--- config.mk ---
export PLATFORM = ihp-sg13g2
export DESIGN_NAME = wb_ldpc_master
export DESIGN_NICKNAME = d
export VERILOG_FILES = /design/src/rtl/wb_ldpc_master.sv
export SDC_FILE = /design/constraint.sdc
export NUM_CORES = 1
export LEC_CHECK = 0
export BUFFER_PORTS_ARGS = -buffer_cell sg13g2_buf_2
export CAP_MARGIN = 25
export CORE_AREA = 22 22 364 367
export DETAILED_ROUTE_END_ITERATION = 8
export DIE_AREA = 0 0 386 389
export GPL_ROUTABILITY_DRIVEN = 0
export SLEW_MARGIN = 20
export SYNTH_ARGS = -nofsm -noshare
export SYNTH_HDL_FRONTEND = slang
export SYNTH_SLANG_ARGS = --single-unit
--- constraint.sdc ---
create_clock -name wb_clk_i -period 4.35 [get_ports wb_clk_i]
set_input_delay 1.305 -clock wb_clk_i [delete_from_list [all_inputs] [get_ports wb_clk_i]]
set_output_delay 1.305 -clock wb_clk_i [all_outputs]
set_load 0.01 [all_outputs]
--- src/rtl/wb_ldpc_master.sv ---
// wb_ldpc_master: in-order Wishbone master fed by a command FIFO; define WBM_TIMEOUT_EN to abort unacked cycles after TIMEOUT_CYC.
module wb_ldpc_master #(
  parameter int FIFO_DEPTH = 4,
  parameter int TIMEOUT_CYC = 255
) (
  input  logic                          wb_clk_i,
  input  logic                          wb_rst_i,
  input  logic                          cmd_valid,
  output logic                          cmd_ready,
  input  logic                          cmd_we,
  input  logic [31:0]                   cmd_adr,
  input  logic [31:0]                   cmd_dat,
  input  logic [3:0]                    cmd_sel,
  output logic                          rsp_valid,
  input  logic                          rsp_ready,
  output logic [31:0]                   rsp_dat,
  output logic                          rsp_err,
  output logic [$clog2(FIFO_DEPTH):0]   fifo_level,
  output logic                          wbm_cyc_o,
  output logic                          wbm_stb_o,
  output logic                          wbm_we_o,
  output logic [3:0]                    wbm_sel_o,
  output logic [31:0]                   wbm_adr_o,
  output logic [31:0]                   wbm_dat_o,
  input  logic                          wbm_ack_i,
  input  logic [31:0]                   wbm_dat_i
);
  localparam int AW = $clog2(FIFO_DEPTH);
  typedef enum logic [1:0] {IDLE, BUS, RSP} state_t;
  state_t state, state_d;
  logic [68:0] mem [FIFO_DEPTH];
  logic [AW:0] wptr, rptr;
  logic push, pop, done, tmo;
  if (FIFO_DEPTH < 2 || (FIFO_DEPTH & (FIFO_DEPTH - 1)) != 0 || TIMEOUT_CYC < 1 || TIMEOUT_CYC > 65535) begin : g_bad_cfg
    $error("wb_ldpc_master: FIFO_DEPTH must be a power of 2 >= 2 and TIMEOUT_CYC in 1..65535");
  end
  // Pointers carry a wrap bit, so the level MSB alone flags a full FIFO.
  assign fifo_level = wptr - rptr;
  assign cmd_ready = !wb_rst_i && !fifo_level[AW];
  assign push = cmd_valid && cmd_ready;
`ifdef WBM_TIMEOUT_EN
  logic [15:0] tmo_cnt;
  assign tmo = state == BUS && !wbm_ack_i && tmo_cnt == 16'(TIMEOUT_CYC - 1);
  always_ff @(posedge wb_clk_i)
    tmo_cnt <= (wb_rst_i || state != BUS) ? '0 : tmo_cnt + 16'd1;
`else
  assign tmo = 1'b0;
`endif
  always_comb begin
    pop = state == IDLE && wptr != rptr;
    done = state == BUS && (wbm_ack_i || tmo);
    state_d = pop ? BUS : done ? RSP : (state == RSP && rsp_ready) ? IDLE : state;
  end
  always_ff @(posedge wb_clk_i)
    state <= wb_rst_i ? IDLE : state_d;
  always_ff @(posedge wb_clk_i)
    if (push) mem[wptr[AW-1:0]] <= {cmd_we, cmd_sel, cmd_adr, cmd_dat};
  always_ff @(posedge wb_clk_i) begin
    if (wb_rst_i) begin
      wptr <= '0;
      rptr <= '0;
      wbm_cyc_o <= 1'b0;
      wbm_stb_o <= 1'b0;
      wbm_we_o <= 1'b0;
      wbm_sel_o <= '0;
      wbm_adr_o <= '0;
      wbm_dat_o <= '0;
      rsp_valid <= 1'b0;
      rsp_dat <= '0;
      rsp_err <= 1'b0;
    end else begin
      if (push) wptr <= wptr + 1'b1;
      if (pop) begin
        rptr <= rptr + 1'b1;
        {wbm_we_o, wbm_sel_o, wbm_adr_o, wbm_dat_o} <= mem[rptr[AW-1:0]];
        wbm_cyc_o <= 1'b1;
        wbm_stb_o <= 1'b1;
      end
      if (done) begin
        wbm_cyc_o <= 1'b0;
        wbm_stb_o <= 1'b0;
        rsp_valid <= 1'b1;
        rsp_dat <= tmo ? 32'hDEAD_BEEF : wbm_we_o ? '0 : wbm_dat_i;
        rsp_err <= tmo;
      end
      if (state == RSP && rsp_ready) rsp_valid <= 1'b0;
    end
  end
endmodule
==> run metrics <==
clock buffer depth 3; hold_sp rsp_dat[26]; Routed WL between 60 and 70 mm; sequential area share after synthesis between 60% and 70%; sequential share of power between 50% and 60%; mean post-synth cell area 25.7 um^2; Synth Register Bits about 390; Yosys top cell by area dfrbpq_1; CTS tree done; DP HPWL 48.8 mm; clock input transition at the sequential cells of the worst setup and hold paths 0.02 ns; Cell Chain, Critical Path buf_2, buf_2, nor2_1, buf_2; Multi-input gate area between 0.01 and 0.015 mm^2; yosys synthesis warning count 1; DR vias/cell 5.63; Clock Skew 0.00753 ns; post-placement setup slack 1.29 ns; unrepaired setup endpoints after global routing false; vias in the first global route ~12k; P&R area growth vs syn 23.2%; max-fanout violation count 0; Routed WL per cell roughly 33 um; max-capacitance violation count 0; critical path's slowest cell buf_2; peak supply drop ~4.5 mV; IO Port Bufs 213; row count 91; Slew Limit Fails 0; latest clock arrival within the worst-skew pair 0.29 ns; Worst Path Arrival between 1.5 and 2 ns; critical path class in2out; post-CTS sizing 0; largest net degree at the start of global routing 9; hold crit path type reg2reg; Initial Util approximately a quarter; initial drt markers 374; final setup vio count 0; Most common cell on crit path buf_2; Min-Delay Path Depth 2; R2R setup slack roughly 1.6 ns; First-pass DRT Iterations 4; global-route wire length before repair between 90 and 100 mm; die area between 0.15 and 0.2 mm^2; H-tree levels 3; commonest non-fill, non-tap cells in the layout 387 x dfrbpq_1, 387 x tiehi, 282 x mux2_1; Synth cell types 29; Critical Path Fanout Max 8; Layout Nets roughly 2.0k; core area ~0.12 mm^2; Synth area leaders dfrbpq_1 60%, mux2_1 16%, mux4_1 8.4%, o21ai_1 3.1%, a21oi_1 2.2%; clock sink count about 390; leakage power 5180 nW; min Tclk post-route 3.02 ns; P_sw between 0.002 and 0.003 W; Buf/Inv on CP 3; # Post-CTS Setup Buffers 0; GR Util All Layers under 10%; Int Pwr around 0.010 W; logic gate share of total power between 20% and 30%; Final Hold Viols 0; setup TNS 0 ns; post-cts hold buffer count 0; part of the power in the clock network between 20% and 30%; layout cell share with drive strength beyond 1 ~15%; # diodes 0; worst slew pin tran 1.25 ns; sw frac a little over a fifth; Worst setup SP type primary input; power density cells 344 mW/mm^2; DR DRC count 0; hold slack around 0.28 ns; chip height ~400 um; via count ~11k; Ports around 220; status completed; CP max stage delay around 0.14 ns; Worst R2R Path Depth 8; antenna viol nets, final 0; total power draw 0.0133 W; grt total ovfl 0; Synth Flop Type dfrbpq_1; FILL cells about 7.4k; die width between 300 and 400 um; root buffer cell buf_16; synthesized area roughly 0.031 mm^2; top-area cell type share of the netlist area 60.5%; Hold Path Sink rsp_dat[26]; Final Util about a third; Worst path top cell family by delay buffers and inverters; initial antenna violation count 1; worst r2r src rptr[1]; Worst EP required between 3 and 4 ns; n_taps 0; Syn Inst Count roughly 1.2k; FF+latch area approximately 0.019 mm^2; TritonCTS buffer count between 50 and 60; period utilization around 69%; post-layout worst setup margin roughly 1.3 ns; Reg-to-Reg End wbm_dat_o[2]; achievable frequency roughly 330 MHz; relative slew slack between 50% and 60%; CP endpoint kind output pin
## metal layers
layer	wire, um	track usage, %	vias to the layer above
Metal5	14	0	-
Metal4	380	0.0250	2
Metal3	30400	9.47	64
Metal2	32700	12.5	4900
Metal1	-	-	5772
## power groups by stage
stage | Clock, W | Combinational (W) | Sequential (W)
final | 0.00331 | 0.00278 | 0.00720
after global routing | 0.00349 | 0.00306 | 0.00731
after CTS | 0.00336 | 0.00283 | 0.00721
after detailed placement | 0 | 0.00280 | 0.00725
after global placement | 0 | 0.00277 | 0.00720
after floorplan | 0 | 0.00212 | 0.00709
## metrics by stage
step | cells | cell area [um^2]
after floorplan | 1608 | 34200
after global placement | 1840 | 35600
after detailed placement | 1840 | 35600
after CTS | 1906 | 38600
after global routing | 1906 | 38600
final | 1906 | 38600
## kinds of logic after synthesis
| kind of cell | count (synthesis) | share of synthesized area, % |
|---|---|---|
| buffers and inverters | 141 | 5.00 |
| AOI/OAI and AO/OA | 182 | 5.27 |
| DFF | 387 | 60.5 |
| xor gates and xnor gates | 6 | 0.278 |
| other | 2 | 0.0463 |
| muxes | 352 | 24.8 |
| and+or+nand+nor | 152 | 4.19 |
## synth_stat cells, types with 2 or more instances
cell / instances
buf_4: 14
inv_1: 34
mux2_1: 282
mux4_1: 69
nand2b_1: 6
o21ai_1: 106
nor4_1: 3
buf_2: 23
nor3_1: 5
dfrbpq_1: 387
nor2b_1: 8
nand4_1: 2
a21oi_1: 76
xnor2_1: 4
xor2_1: 2
nor2_1: 11
buf_1: 55
nand2_1: 38
buf_16: 10
nand3_1: 74
buf_8: 5
## worst max path at each step
stage,start,endpoint,slack (ns),depth (start not counted)
after floorplan,wb_rst_i,cmd_ready,1.21,4
after global placement,wb_rst_i,cmd_ready,1.27,4
after detailed placement,wb_rst_i,mem[2][50],1.29,9
after CTS,wb_rst_i,cmd_ready,1.30,4
after global routing,wb_rst_i,cmd_ready,1.28,4
final,wb_rst_i,cmd_ready,1.33,4
## worst reg2reg max path, stage by stage (launching register included)
cell      delay, ns
dfrbpq_1       0.28
buf_1          0.27
nor2b_1        0.08
nor4_1         0.97
buf_1          0.38
buf_1          0.21
buf_1          0.20
o21ai_1        0.12
a21oi_1        0.09
## final cells by class
type,instances,area share [%]
Tie cell,388,7.29
Inverter,34,0.479
Clock buffer,66,7.75
Multi-Input combinational cell,692,28.0
Timing Repair Buffer,339,7.41
Sequential cell,387,49.1
## registers in the layout, summed over array words and instances (netlist names)
name       count
mem          276
rptr           3
rsp_dat       32
rsp_valid      1
state          2
wbm_adr_o     32
wbm_dat_o     32
wbm_sel_o      4
wbm_stb_o      1
wbm_we_o       1
wptr           3
Note: power is estimated with default switching activity, not from simulation.
